==> config.mk <==
export PLATFORM = asap7
export DESIGN_NAME = seq_alu
export DESIGN_NICKNAME = d
export VERILOG_FILES = /design/src/rtl/cpu_types_pkg.sv /design/src/rtl/seq_alu_iter.sv /design/src/rtl/seq_alu.sv
export SDC_FILE = /design/constraint.sdc
export NUM_CORES = 1
export LEC_CHECK = 0
export BUFFER_PORTS_ARGS = -buffer_cell BUFx2_ASAP7_75t_R
export CORE_AREA = 1 1 31.2 31.4
export CORNER = BC
export CTS_CLUSTER_SIZE = 40
export DETAILED_ROUTE_END_ITERATION = 12
export DIE_AREA = 0 0 32.2 32.4
export PLACE_DENSITY = 0.58
export SLEW_MARGIN = 0
export SYNTH_ARGS = -nofsm -noshare
export SYNTH_HDL_FRONTEND = slang
export SYNTH_SLANG_ARGS = --single-unit
==> constraint.sdc <==
# times in ps, capacitances in fF
create_clock -name CLK -period 545 [get_ports CLK]
set_clock_uncertainty 20 [all_clocks]
set_input_delay 54.5 -clock CLK [delete_from_list [all_inputs] [get_ports CLK]]
set_output_delay 54.5 -clock CLK [all_outputs]
set_load 5 [all_outputs]
==> src/rtl/cpu_types_pkg.sv <==
// Shared CPU types: sequential ALU opcodes, FSM states, iterative-op helper.
// SEQ_ALU_DIV_EN adds DIVU/REMU to the set of iterative operations.
package cpu_types_pkg;

    typedef enum logic [3:0] {
        SLL  = 4'd0,
        SRL  = 4'd1,
        SRA  = 4'd2,
        ADD  = 4'd3,
        SUB  = 4'd4,
        AND  = 4'd5,
        OR   = 4'd6,
        XOR  = 4'd7,
        NOR  = 4'd8,
        SLT  = 4'd9,
        SLTU = 4'd10,
        MULU = 4'd11,
        DIVU = 4'd12,
        REMU = 4'd13
    } seqaluop_t;

    typedef enum logic [1:0] {
        IDLE,
        EXEC,
        DONE
    } seq_alu_state_t;

    function automatic logic is_iter_op(seqaluop_t o);
`ifdef SEQ_ALU_DIV_EN
        return (o == MULU) || (o == DIVU) || (o == REMU);
`else
        return (o == MULU);
`endif
    endfunction

endpackage

==> src/rtl/seq_alu_iter.sv <==
// Shared shift-register engine: shift-add multiply, restoring divide.
// Divide datapath exists only when SEQ_ALU_DIV_EN is defined.
import cpu_types_pkg::*;

module seq_alu_iter #(
    parameter int WIDTH = 32
) (
    input  logic             clk,
    input  logic             rst,
    input  logic             start,
`ifdef SEQ_ALU_DIV_EN
    input  logic             div_mode,
`endif
    input  logic [WIDTH-1:0] opa,
    input  logic [WIDTH-1:0] opb,
    output logic             busy,
    output logic             done,
    output logic [WIDTH-1:0] res_lo,
    output logic [WIDTH-1:0] res_hi
);

    localparam int CNT_W = $clog2(WIDTH);

    logic             busy_q, busy_d;
    logic [CNT_W-1:0] cnt_q, cnt_d;
    logic [WIDTH-1:0] lo_q, lo_d;
    logic [WIDTH-1:0] hi_q, hi_d;
    logic [WIDTH-1:0] opb_q, opb_d;
    logic [WIDTH:0]   mul_sum;
    logic [WIDTH-1:0] step_lo, step_hi;
`ifdef SEQ_ALU_DIV_EN
    logic             div_q, div_d;
    logic [WIDTH:0]   shifted, trial;
`endif

    // One iteration step; results of the final step are taken directly.
    always_comb begin
        mul_sum = {1'b0, hi_q} + (lo_q[0] ? {1'b0, opb_q} : '0);
        step_hi = mul_sum[WIDTH:1];
        step_lo = {mul_sum[0], lo_q[WIDTH-1:1]};
`ifdef SEQ_ALU_DIV_EN
        shifted = {hi_q, lo_q[WIDTH-1]};
        trial   = shifted - {1'b0, opb_q};
        if (div_q) begin
            if (!trial[WIDTH]) begin
                step_hi = trial[WIDTH-1:0];
                step_lo = {lo_q[WIDTH-2:0], 1'b1};
            end else begin
                step_hi = shifted[WIDTH-1:0];
                step_lo = {lo_q[WIDTH-2:0], 1'b0};
            end
        end
`endif
    end

    always_comb begin
        busy_d = busy_q;
        cnt_d  = cnt_q;
        lo_d   = lo_q;
        hi_d   = hi_q;
        opb_d  = opb_q;
`ifdef SEQ_ALU_DIV_EN
        div_d  = div_q;
`endif
        if (start) begin
            busy_d = 1'b1;
            cnt_d  = CNT_W'(WIDTH - 1);
            lo_d   = opa;
            hi_d   = '0;
            opb_d  = opb;
`ifdef SEQ_ALU_DIV_EN
            div_d  = div_mode;
`endif
        end else if (busy_q) begin
            lo_d  = step_lo;
            hi_d  = step_hi;
            cnt_d = cnt_q - 1'b1;
            if (cnt_q == '0) begin
                busy_d = 1'b0;
            end
        end
    end

    always_ff @(posedge clk) begin
        if (rst) begin
            busy_q <= 1'b0;
            cnt_q  <= '0;
            lo_q   <= '0;
            hi_q   <= '0;
            opb_q  <= '0;
`ifdef SEQ_ALU_DIV_EN
            div_q  <= 1'b0;
`endif
        end else begin
            busy_q <= busy_d;
            cnt_q  <= cnt_d;
            lo_q   <= lo_d;
            hi_q   <= hi_d;
            opb_q  <= opb_d;
`ifdef SEQ_ALU_DIV_EN
            div_q  <= div_d;
`endif
        end
    end

    assign busy   = busy_q;
    assign done   = busy_q && (cnt_q == '0);
    assign res_lo = step_lo;
    assign res_hi = step_hi;

endmodule

==> src/rtl/seq_alu.sv <==
// Handshaked execute-stage ALU with iterative unsigned multiply.
// Define SEQ_ALU_DIV_EN to add DIVU/REMU (restoring divide).
import cpu_types_pkg::*;

module seq_alu #(
    parameter int WIDTH   = 32,
    parameter int SHAMT_W = 5
) (
    input  logic             CLK,
    input  logic             RST,
    input  logic             in_valid,
    output logic             in_ready,
    input  logic [3:0]       op,
    input  logic [WIDTH-1:0] porta,
    input  logic [WIDTH-1:0] portb,
    output logic             out_valid,
    input  logic             out_ready,
    output logic [WIDTH-1:0] out,
    output logic [WIDTH-1:0] out_hi,
    output logic             negative,
    output logic             zero,
    output logic             overflow,
    output logic             div0
);

    seq_alu_state_t   state_q, state_d;
    seqaluop_t        op_q, op_d;
    logic [WIDTH-1:0] a_q, a_d, b_q, b_d;
    logic [WIDTH-1:0] out_q, out_d, out_hi_q, out_hi_d;
    logic             neg_q, neg_d, zero_q, zero_d;
    logic             ovf_q, ovf_d, div0_q, div0_d;

    logic             accept, iter_start, iter_busy, iter_done;
    logic [WIDTH-1:0] iter_lo, iter_hi;
    logic [WIDTH-1:0] sum, diff, res_lo, res_hi;
    logic             res_ovf, res_div0;
    logic [SHAMT_W-1:0] shamt;

    assign accept     = in_valid && (state_q == IDLE);
    assign iter_start = accept && is_iter_op(seqaluop_t'(op));

    seq_alu_iter #(.WIDTH(WIDTH)) u_iter (
        .clk      (CLK),
        .rst      (RST),
        .start    (iter_start),
`ifdef SEQ_ALU_DIV_EN
        .div_mode (seqaluop_t'(op) != MULU),
`endif
        .opa      (porta),
        .opb      (portb),
        .busy     (iter_busy),
        .done     (iter_done),
        .res_lo   (iter_lo),
        .res_hi   (iter_hi)
    );

    always_ff @(posedge CLK) begin
        if (RST) begin
            state_q <= IDLE;
        end else begin
            state_q <= state_d;
        end
    end

    always_comb begin
        state_d = state_q;
        unique case (state_q)
            IDLE: if (accept) state_d = EXEC;
            EXEC: if (!is_iter_op(op_q) || (iter_busy && iter_done)) state_d = DONE;
            DONE: if (out_ready) state_d = IDLE;
            default: state_d = IDLE;
        endcase
    end

    always_comb begin
        in_ready  = (state_q == IDLE);
        out_valid = (state_q == DONE);
        out       = out_q;
        out_hi    = out_hi_q;
        negative  = neg_q;
        zero      = zero_q;
        overflow  = ovf_q;
        div0      = div0_q;
    end

    always_comb begin
        op_d = op_q;
        a_d  = a_q;
        b_d  = b_q;
        if (accept) begin
            op_d = seqaluop_t'(op);
            a_d  = porta;
            b_d  = portb;
        end
    end

    always_comb begin
        shamt    = b_q[SHAMT_W-1:0];
        sum      = a_q + b_q;
        diff     = a_q - b_q;
        res_lo   = '0;
        res_hi   = '0;
        res_ovf  = 1'b0;
        res_div0 = 1'b0;
        case (op_q)
            SLL:  res_lo = a_q << shamt;
            SRL:  res_lo = a_q >> shamt;
            SRA:  res_lo = $signed(a_q) >>> shamt;
            ADD: begin
                res_lo  = sum;
                res_ovf = (a_q[WIDTH-1] == b_q[WIDTH-1]) &&
                          (sum[WIDTH-1] != a_q[WIDTH-1]);
            end
            SUB: begin
                res_lo  = diff;
                res_ovf = (a_q[WIDTH-1] != b_q[WIDTH-1]) &&
                          (diff[WIDTH-1] != a_q[WIDTH-1]);
            end
            AND:  res_lo = a_q & b_q;
            OR:   res_lo = a_q | b_q;
            XOR:  res_lo = a_q ^ b_q;
            NOR:  res_lo = ~(a_q | b_q);
            SLT:  res_lo = {{(WIDTH-1){1'b0}}, $signed(a_q) < $signed(b_q)};
            SLTU: res_lo = {{(WIDTH-1){1'b0}}, a_q < b_q};
            MULU: begin
                res_lo = iter_lo;
                res_hi = iter_hi;
            end
`ifdef SEQ_ALU_DIV_EN
            // Zero divisor: quotient all ones, remainder is the dividend.
            DIVU, REMU: begin
                res_div0 = (b_q == '0);
                res_lo   = res_div0 ? '1 : iter_lo;
                res_hi   = res_div0 ? a_q : iter_hi;
                if (op_q == REMU) begin
                    res_lo = res_div0 ? a_q : iter_hi;
                    res_hi = res_div0 ? '1 : iter_lo;
                end
            end
`endif
            default: res_lo = '0;
        endcase
    end

    always_comb begin
        out_d    = out_q;
        out_hi_d = out_hi_q;
        neg_d    = neg_q;
        zero_d   = zero_q;
        ovf_d    = ovf_q;
        div0_d   = div0_q;
        if ((state_q == EXEC) && (state_d == DONE)) begin
            out_d    = res_lo;
            out_hi_d = res_hi;
            neg_d    = res_lo[WIDTH-1];
            zero_d   = (res_lo == '0);
            ovf_d    = res_ovf;
            div0_d   = res_div0;
        end
    end

    always_ff @(posedge CLK) begin
        if (RST) begin
            op_q     <= SLL;
            a_q      <= '0;
            b_q      <= '0;
            out_q    <= '0;
            out_hi_q <= '0;
            neg_q    <= 1'b0;
            zero_q   <= 1'b0;
            ovf_q    <= 1'b0;
            div0_q   <= 1'b0;
        end else begin
            op_q     <= op_d;
            a_q      <= a_d;
            b_q      <= b_d;
            out_q    <= out_d;
            out_hi_q <= out_hi_d;
            neg_q    <= neg_d;
            zero_q   <= zero_d;
            ovf_q    <= ovf_d;
            div0_q   <= div0_d;
        end
    end

endmodule

==> results.toml, run 1 <==
[synth]
synth-warning-count = 1
synth_fp_nets = 3162
post_syn_area_per_cell_um2 = 0.117
ys_ff_latch = 238
postSynth.asyncResetShare_pct = 0
post_synthesis_sequential_area_ratio_pct = 19.2
syn_area_um2 = 361
synthDistinctLibCells = 52
commonest_register_cell_after_synthesis = "DFFHQNx1_ASAP7_75t_R"
post_synth_inst_count = 3087

[route]
route.antenna.remaining_nets = 0
route.detailed.drc = 0
detail_route.wirelength_um = 12200
detail_route.first_pass.iterations = 4
routedWlPerCell_um = 3.58
num_vias = 31854
drt_first_iter_violations = 988
route.detailed.vias_per_inst = 9.31

[critical_path]
path_cells = "BUFx3, AND2x2, OA211x2, AOI221x1, AOI221x1, OR3x1, AOI221x1, AND4x1, AND5x1, AND5x1, AND4x1, AO32x2"
worst_setup_path_endpoint = "zero$_SDFFE_PP0P_"
worstSetupPathDepth = 12
critical_path_class = "flop to flop"
critical_path.reg2reg.startpoint = "b_q[0]$_SDFFE_PP0P_"
crit-reg2reg-capture = "zero$_SDFFE_PP0P_"
reg2regPathDepth = 12
slowest_cell_on_crit_path = "AND2x2_ASAP7_75t_R"
critPathCaptureType = "flop"
startpoint_type = "flop"
critical-path-max-stage-delay_ps = 53
worstPathArrival_ps = 497
critPathTopFamily = "simple AND/OR/NAND/NOR gates"
cp-startpoint = "b_q[0]$_SDFFE_PP0P_"
crit_path_frequent_cell = "AOI221x1_ASAP7_75t_R"
r2r_slack_ps = 85
crit_required_ps = 582
critPathBufInv = 1
cp_max_fo = 39

[timing]
setup_viol = 0
finalCriticalPeriod_ps = 460
tightestPinTransition_ps = 217
finalCritPeriodShare_pct = 84.3
hold_slack_ps = 3.49
final-max-slew-violation-count = 0
max_freq_mhz = 2180
worst_slew_margin_rel_pct = 32.1
totalNegativeSetupSlack_ps = 0
rsz0062_at_grt = "false"
finalHoldViolations = 0

[clock_network]
clk_root_buffer_cell = "BUFx8_ASAP7_75t_R"
ctsHtreeMaxLevel = 1
cts_hold_repair.buffers = 131
cts.sinks = 238
inserted_clock_buffers = 15
post_cts.resized_instances = 0
cts_max_path_buffers = 3
insertion_delay_ps = 71
tritoncts_clock_tree = "done"
cts.repair_timing.setup_buffer_count = 0
cts.clk_slew.worst_paths_ps = 17

[final_layout]
final_util_pct = 41.3
drive_gt1_share_pct = 46.7
number_of_inserted_diodes = 0
layout-area-overhead-vs-synth_pct = 4.43
design.final.nets = 3208
leading_cell_type_in_the_layout_fill_and_taps_excluded = "OA211x2_ASAP7_75t_R"
mostFrequentLayoutCells = "OA211x2_ASAP7_75t_R (292), BUFx2_ASAP7_75t_R (272), DFFHQNx1_ASAP7_75t_R (234), AND2x2_ASAP7_75t_R (227), AO21x1_ASAP7_75t_R (211)"

[power_and_ir_drop]
power.static_leakage_nw = 261
post-layout-total-power_mw = 2.48
power.density_cell_area_mw_per_mm2 = 6590
peakVddDrop_v = 0.00390

[placement]
io_buffers = 140
hpwl_um = 9400
placer_congestion = 0.712

[global_routing]
grt_first_pass_wirelength_um = 17300
grt_pass1_vias = 27355
global_route.overflow_total = 0
globalRouteTotalUtil_pct = 13.5
maximum_number_of_pins_on_one_net_before_global_route_repair = 109

[flow_run]
maxCapViolCount = 0

[hold_path]
hold_class = "input port to flop"

[die]
die-height_um = 32.4
io_pins = 142
initial_utilization_pct = 39.6
die-width_um = 32.2
design.core.area_um2 = 911
rows = 112
fp.dieArea_mm2 = 0.00104

[status]
status = "finished clean"
==> through the flow <==
step	cell area [um2]	instances	setup slack, ps
final	377	3421	85.5
after global routing	377	3421	84.7
after CTS	377	3421	97.6
after detailed placement	361	3266	95.0
after global placement	361	3266	99.0
after floorplan	361	3087	39.8
==> synth_stat cells, types with 8 or more instances <==
cell | instances | area share, %
BUFx2_ASAP7_75t_R | 244 | 4.9
OA222x2_ASAP7_75t_R | 8 | 0.39
AO22x1_ASAP7_75t_R | 49 | 1.8
AOI22x1_ASAP7_75t_R | 25 | 1.0
NOR2x1_ASAP7_75t_R | 115 | 2.8
OA31x2_ASAP7_75t_R | 8 | 0.49
INVx1_ASAP7_75t_R | 203 | 2.5
BUFx3_ASAP7_75t_R | 18 | 0.44
AO221x1_ASAP7_75t_R | 32 | 1.3
OAI22x1_ASAP7_75t_R | 41 | 1.7
OA211x2_ASAP7_75t_R | 292 | 9.4
OA22x2_ASAP7_75t_R | 23 | 0.93
AND4x1_ASAP7_75t_R | 48 | 1.4
OR4x1_ASAP7_75t_R | 56 | 1.6
XOR2x2_ASAP7_75t_R | 33 | 1.5
BUFx6f_ASAP7_75t_R | 13 | 0.53
AO32x1_ASAP7_75t_R | 44 | 1.4
AND5x1_ASAP7_75t_R | 17 | 0.55
AND3x1_ASAP7_75t_R | 82 | 2.0
AOI21x1_ASAP7_75t_R | 54 | 1.7
AO21x1_ASAP7_75t_R | 211 | 5.1
OAI21x1_ASAP7_75t_R | 54 | 1.7
OR2x2_ASAP7_75t_R | 190 | 4.6
XNOR2x2_ASAP7_75t_R | 118 | 5.2
OR5x1_ASAP7_75t_R | 16 | 0.52
AOI211x1_ASAP7_75t_R | 39 | 1.9
AOI221x1_ASAP7_75t_R | 22 | 1.2
DFFHQNx1_ASAP7_75t_R | 238 | 19
AND2x2_ASAP7_75t_R | 227 | 5.5
AO211x2_ASAP7_75t_R | 18 | 1.2
NAND2x1_ASAP7_75t_R | 207 | 5.0
NAND3x1_ASAP7_75t_R | 11 | 0.49
MAJx2_ASAP7_75t_R | 37 | 1.3
OA21x2_ASAP7_75t_R | 132 | 3.7
OR3x1_ASAP7_75t_R | 107 | 2.6
==> cell families (layout without fill, tap and decap cells) <==
| family | after synthesis | count (layout) | synth area share [%] |
|---|---|---|---|
| simple gates | 1089 | 1089 | 27.5 |
| compound gates | 1072 | 1072 | 36.1 |
| buf+inv | 493 | 546 | 8.77 |
| flops | 238 | 238 | 19.2 |
| xor+xnor | 154 | 154 | 6.86 |
| fa+ha+maj | 40 | 40 | 1.52 |
| other cells | 1 | 1 | 0.0121 |
==> power by group <==
part | total, mW | internal, mW | leakage, nW | switching, mW
Sequential | 0.777 | 0.700 | 39.1 | 0.0764
Combinational | 1.15 | 0.528 | 216 | 0.626
Clock | 0.553 | 0.296 | 5.90 | 0.257
==> how the worst min path moves through the flow <==
stage | from | to | slack (ps) | depth (start not counted)
floorplan | overflow$_SDFFE_PP0P_ | overflow$_SDFFE_PP0P_ | 19 | 1
global placement | out[27]$_SDFFE_PP0P_ | out[27]$_SDFFE_PP0P_ | 21 | 1
detailed placement | out[25]$_SDFFE_PP0P_ | out[25]$_SDFFE_PP0P_ | 21 | 1
CTS | porta[10] | a_q[10]$_SDFFE_PP0P_ | 0.03 | 3
global route | porta[7] | a_q[7]$_SDFFE_PP0P_ | 0.1 | 3
finish | porta[11] | u_iter.lo_q[11]$_SDFFE_PP0P_ | 3 | 4
==> registers in the layout, summed over array words and instances (netlist names) <==
name and flops:
out_hi 32, b_q 32, u_iter.opb_q 32, u_iter.cnt_q 5, state_q 2, a_q 32, out 32, overflow 1
op_q 4, u_iter.hi_q 32, u_iter.busy 1, zero 1, u_iter.lo_q 32
==> per-layer routing <==
layer  track usage [%]  vias up  routed length, um
M7               0.156        -                 21
M6              0.0296        6                 14
M5                3.95       20                575
M4                4.51      377               1650
M3                26.9     2823               5740
M2                30.1    17380               4240
M1                   -    11248                  -
==> tightest hold or removal path, stage by stage <==
cell and delay, ps:
BUFx2_ASAP7_75t_R 10, BUFx2_ASAP7_75t_R 14, AO21x1_ASAP7_75t_R 14, AND2x2_ASAP7_75t_R 13
==> area by class of cell <==
| class | count | area [um2] |
|---|---|---|
| tie cells | 1 | 0.0437 |
| flip-flops and latches | 238 | 69.5 |
| well taps | 281 | 8.19 |
| inverters | 206 | 9.10 |
| clock buffers | 20 | 5.58 |
| multi-input cells | 2355 | 260 |
| repair buffers | 316 | 24.2 |
| clock inverters | 4 | 0.423 |
| fillers | 4587 | 534 |
No activity file was read; power rests on OpenSTA's default activity.
==> inputs of run 2 (changes only) <==
Clock period 545 ps to 440 ps, I/O delays scaled along.
==> run 2 against run 1 <==
Effect of this change: count of clock-buffer cells in the layout fell by 1; critical path type unchanged; sequential power is 19% higher; sequential share of layout area down 0.64 points; flip-flop and latch count unchanged; total power increased by 25%; fmax increased by 8.0%; first-iteration DRC count decreased by 7.2%; die area is the same.
==> results.toml, run 2 (synthesis results as in run 1) <==
[global_routing]
grt_pass1_vias = 28318
global_route.overflow_total = 0
global_route.usage.m4_pct = 5.35
grt_first_pass_wirelength_um = 18200
globalRouteTotalUtil_pct = 14.2
maximum_number_of_pins_on_one_net_before_global_route_repair = 90
grtUsagem3_pct = 27.6
grt_peak_use_layer = "M2"
groute.layer.m2.usage_pct = 32.4

[route]
num_vias = 33649
route.detailed.drc = 0
wirelength_m2_um = 4380
wl_m3_um = 5880
detail_route.first_pass.iterations = 4
route.antenna.remaining_nets = 0
drt_first_iter_violations = 917
detail_route.wirelength_um = 12900
m4_wl_post_dr_um = 2000
route.detailed.vias_per_inst = 9.39
routedWlPerCell_um = 3.61

[final_layout]
mostFrequentLayoutCells = "BUFx2_ASAP7_75t_R (346), OA211x2_ASAP7_75t_R (292), DFFHQNx1_ASAP7_75t_R (234), AND2x2_ASAP7_75t_R (227), AO21x1_ASAP7_75t_R (210)"
nFillCells = 4530
drive_gt1_share_pct = 49.4
final_util_pct = 42.8
fin_area_um2 = 390
leading_cell_type_in_the_layout_fill_and_taps_excluded = "BUFx2_ASAP7_75t_R"
instances_no_fill = 3585
number_of_inserted_diodes = 0
layout-area-overhead-vs-synth_pct = 8.20
area.sequential_um2 = 69.5
area_of_combinational_cells_with_multiple_inputs_um2 = 260
design.final.nets = 3370

[hold_path]
hold_class = "input port to flop"
whs_path_depth = 4
hold_path_end = "a_q[7]$_SDFFE_PP0P_"
min-delay-start = "porta[7]"

[critical_path]
critical_path.reg2reg.startpoint = "b_q[1]$_SDFFE_PP0P_"
critPathCaptureType = "flop"
startpoint_type = "flop"
cp_max_fo = 89
worstPathArrival_ps = 463
crit-reg2reg-capture = "zero$_SDFFE_PP0P_"
r2r_slack_ps = 14
slowest_cell_on_crit_path = "DFFHQNx2_ASAP7_75t_R"
path_cells = "INVx2, BUFx6f, AO21x1, AO22x1, AO221x1, OA22x2, AND5x1, AND4x2, AND5x1, AND5x1, AND4x1, AO32x2"
crit_required_ps = 477
critical_path_class = "flop to flop"
reg2regPathDepth = 12
critical-path-max-stage-delay_ps = 48
crit_path_frequent_cell = "AND5x1_ASAP7_75t_R"

[clock_network]
cts_max_path_buffers = 3
post_cts.resized_instances = 0
insertion_delay_ps = 72
inserted_clock_buffers = 15
clk_root_buffer_cell = "BUFx8_ASAP7_75t_R"
cts.sinks = 238
ctsHtreeMaxLevel = 1
tritoncts_clock_tree = "done"
cts.clk_slew.worst_paths_ps = 24

[die]
io_pins = 142
rows = 112
initial_utilization_pct = 39.6
die-height_um = 32.4
design.core.area_um2 = 911
die-width_um = 32.2
fp.dieArea_mm2 = 0.00104

[placement]
placer_congestion = 0.711
hpwl_um = 10100
dpl-instance-area_um2 = 370
placedCellCount = 3355
io_buffers = 140
pre_cts_slack_ps = 19.9

[timing]
finalCritPeriodShare_pct = 96.7
final-max-slew-violation-count = 0
rsz0062_at_grt = "false"
max_freq_mhz = 2350
tightestPinTransition_ps = 229
finalHoldViolations = 0
finalCriticalPeriod_ps = 426
setup_ws_ps = 14.4
worst_slew_margin_rel_pct = 28.4
setup_viol = 0

[flow_run]
maxCapViolCount = 0

[status]
status = "finished clean"

[power_and_ir_drop]
power.static_leakage_nw = 275
peakVddDrop_v = 0.00316
post-layout-total-power_mw = 3.12
power.density_cell_area_mw_per_mm2 = 7980
[run 2: how the worst max path moves through the flow]
stage	start	endpoint	slack, ps	cells past startpoint
2_1_floorplan	u_iter.lo_q[0]$_SDFFE_PP0P_	u_iter.hi_q[29]$_SDFFE_PP0P_	-0.5	19
6_report	b_q[1]$_SDFFE_PP0P_	zero$_SDFFE_PP0P_	14	12
3_5_place_dp	b_q[1]$_SDFFE_PP0P_	zero$_SDFFE_PP0P_	20	14
3_3_place_gp	b_q[1]$_SDFFE_PP0P_	zero$_SDFFE_PP0P_	22	14
4_1_cts	b_q[1]$_SDFFE_PP0P_	zero$_SDFFE_PP0P_	20	14
5_1_grt	b_q[0]$_SDFFE_PP0P_	zero$_SDFFE_PP0P_	10	12
[run 2: metrics by stage]
step           hold slack [ps]  setup TNS (ps)
6_report                0.0251               0
5_1_grt                  0.404               0
4_1_cts                 0.0150               0
3_5_place_dp              20.6               0
3_3_place_gp              20.3               0
2_1_floorplan             19.0          -0.476
[run 2: area by class of cell]
class	count	area share, %
multi-input combinational	2355	66.6
inverter	206	2.33
tie	1	0.0112
sequential	238	17.8
tap	281	2.10
clock inverter	7	0.190
timing repair buffer	478	9.76
clock buffer	19	1.25
[run 2: timing repair]
| action | CTS | global route |
|---|---|---|
| setup buffers | 0 | 0 |
| endpoints found under the hold margin | 140 | 2 |
| hold buffers | 202 | 2 |
[run 2: layer usage]
layer | up-vias | share of wire [%]
M1 | 11572 | -
M2 | 18366 | 34
M3 | 3298 | 45
M4 | 402 | 15
M5 | 11 | 5.1
M6 | 0 | 0.12
M7 | - | 0
[run 2: report_power, final]
| part | internal [mW] | leakage [nW] | switching (mW) |
|---|---|---|---|
| combinational | 0.700 | 230 | 0.844 |
| clock | 0.320 | 5.38 | 0.329 |
| sequential | 0.867 | 39.1 | 0.0563 |
| total | 1.89 | 275 | 1.23 |
[run 2: critical path, delay by kind of cell (launching register included)]
kind,cells,cell delay (ps)
buffers and inverters,2,50
DFF,1,48
and+or+nand+nor,5,150
AOI/OAI and AO/OA,5,111
==> inputs of run 3 (changes only) <==
Settings changed: CORE_AREA 1 1 31.2 31.4 to 1 1 29.5 29.7, CTS_BUF_LIST set to BUFx8_ASAP7_75t_R BUFx16f_ASAP7_75t_R, DIE_AREA 0 0 32.2 32.4 to 0 0 30.5 30.7, PLACE_DENSITY 0.58 to 0.63.
==> run 3 against run 2 <==
Effect of this change: total power rose by 0.21%; wire length fell by 4.6%; flip-flop and latch count did not move; clock power rose by 4.0%; cell count fell by 0.98%; sequential share of layout area rose by 0.077 points; non-clock buffer count fell by 20; global-route usage rose by 0.94 points; design area fell by 0.43%; hold slack improved by 3.7 ps; via count fell by 1.5%; critical path type unchanged; critical endpoint unchanged; largest cell class unchanged; largest power group unchanged; highest routed layer unchanged.
==> results.toml, run 3 (synthesis results as in run 1) <==
[clock_network]
cts_max_path_buffers = 3
inserted_clock_buffers = 15
cts.sinks = 238
cts.repair_timing.setup_buffer_count = 0
ctsHtreeMaxLevel = 1
clk_root_buffer_cell = "BUFx8_ASAP7_75t_R"
cts.clk_slew.worst_paths_ps = 17
tritoncts_clock_tree = "done"
insertion_delay_ps = 69

[final_layout]
nFillCells = 4184
instances_no_fill = 3550
design.final.nets = 3350
mostFrequentLayoutCells = "BUFx2_ASAP7_75t_R (334), OA211x2_ASAP7_75t_R (292), DFFHQNx1_ASAP7_75t_R (234), AND2x2_ASAP7_75t_R (227), AO21x1_ASAP7_75t_R (210)"
layout-area-overhead-vs-synth_pct = 7.74
drive_gt1_share_pct = 49.1
area_of_combinational_cells_with_multiple_inputs_um2 = 260
number_of_inserted_diodes = 0
leading_cell_type_in_the_layout_fill_and_taps_excluded = "BUFx2_ASAP7_75t_R"
area.sequential_um2 = 69.5

[global_routing]
global_route.usage.m4_pct = 6.08
groute.layer.m2.usage_pct = 33.0
global_route.overflow_total = 0
grtUsagem3_pct = 30.5
grt_peak_use_layer = "M2"
maximum_number_of_pins_on_one_net_before_global_route_repair = 116
globalRouteTotalUtil_pct = 15.2
grt_pass1_vias = 28105
grt_first_pass_wirelength_um = 17500

[die]
io_pins = 142
rows = 106
die-height_um = 30.7
die-width_um = 30.5
initial_utilization_pct = 44.3
design.core.area_um2 = 814
fp.dieArea_um2 = 936

[critical_path]
crit_required_ps = 476
critical_path_class = "flop to flop"
critical_path.reg2reg.startpoint = "b_q[0]$_SDFFE_PP0P_"
worstPathArrival_ps = 463
reg2regPathDepth = 12
startpoint_type = "flop"
r2r_slack_ps = 13
cp-startpoint = "b_q[0]$_SDFFE_PP0P_"
critPathCaptureType = "flop"
cp_max_fo = 49

[flow_run]
maxCapViolCount = 0

[route]
m4_wl_post_dr_um = 1940
detail_route.first_pass.iterations = 4
num_vias = 33147
drt_first_iter_violations = 959
routedWlPerCell_um = 3.48
route.detailed.vias_per_inst = 9.34
wl_m3_um = 5780
route.detailed.drc = 0
wirelength_m2_um = 3990
route.antenna.remaining_nets = 0
detail_route.wirelength_um = 12300

[power_and_ir_drop]
power.density_cell_area_mw_per_mm2 = 8030
post-layout-total-power_mw = 3.12
peakVddDrop_v = 0.00343
power.static_leakage_nw = 273

[hold_path]
whs_path_depth = 4
hold_class = "input port to flop"
min-delay-start = "portb[20]"

[timing]
rsz0062_at_grt = "false"
finalHoldViolations = 0
max_freq_mhz = 2340
hold_slack_ps = 3.70
tightestPinTransition_ps = 299
finalCriticalPeriod_ps = 427
finalCritPeriodShare_pct = 97.0
worst_slew_margin_rel_pct = 6.52
setup_viol = 0
final-max-slew-violation-count = 0

[placement]
placedCellCount = 3330
placer_congestion = 0.710
io_buffers = 140
hpwl_um = 9570

[status]
status = "finished clean"
## run 3: changes by cell type in the layout (fill, tap and decap cells not counted), moves of 2 or more
cell and delta:
BUFx16f_ASAP7_75t_R +2, BUFx2_ASAP7_75t_R -12, BUFx3_ASAP7_75t_R -10, INVx2_ASAP7_75t_R +3
BUFx8_ASAP7_75t_R +2, INVx5_ASAP7_75t_R -2
## run 3: power breakdown
group          switching [mW]  leakage, nW  total, mW  internal [mW]
sequential             0.0599         39.1      0.927          0.867
combinational           0.829          229       1.52          0.692
clock                   0.324         5.78      0.675          0.351
total                    1.21          273       3.12           1.91
## run 3: cell type report
class	instances	area share (%)
inverter	206	2.34
multi-input combinational	2355	66.9
clock buffer	19	1.38
tap	266	2.00
tie	1	0.0113
timing repair buffer	458	9.39
sequential	238	17.9
clock inverter	7	0.158
## run 3: final timing paths
path                     endpoint
min          b_q[20]$_SDFFE_PP0P_
max reg2reg     zero$_SDFFE_PP0P_
max             zero$_SDFFE_PP0P_
min reg2reg  out[27]$_SDFFE_PP0P_
## run 3: metrics by stage
stage	util, %	setup TNS [ps]	instance area (um2)	setup slack (ps)
after global routing	47.7	0	389	7.25
after CTS	47.7	0	389	18.7
after detailed placement	45.2	0	369	18.7
after floorplan	-	-0.476	362	-0.476
final	47.7	0	389	13.3
after global placement	45.2	0	369	20.3
## run 3: timing repair
action / in CTS / in global routing
gates resized for setup: 0 / 0
hold endpoints to repair: 136 / 2
hold buffers: 192 / 2
## run 3: worst max-delay path, cell delays in order, from the launching register on
cell	delay (ps)
DFFHQNx2_ASAP7_75t_R	51
BUFx6f_ASAP7_75t_R	28
AND2x2_ASAP7_75t_R	40
BUFx6f_ASAP7_75t_R	24
AO222x2_ASAP7_75t_R	36
NAND2x1_ASAP7_75t_R	9
AND4x1_ASAP7_75t_R	22
AND5x1_ASAP7_75t_R	35
AND4x2_ASAP7_75t_R	28
AND5x1_ASAP7_75t_R	31
AND5x1_ASAP7_75t_R	31
AND4x1_ASAP7_75t_R	22
AO32x2_ASAP7_75t_R	20
## run 3: routing by layer
layer / share of wire [%] / vias to the layer above
M7: 0 / -
M3: 47 / 3267
M5: 4.8 / 29
M2: 32 / 17898
M6: 0.35 / 0
M1: - / 11531
M4: 16 / 422
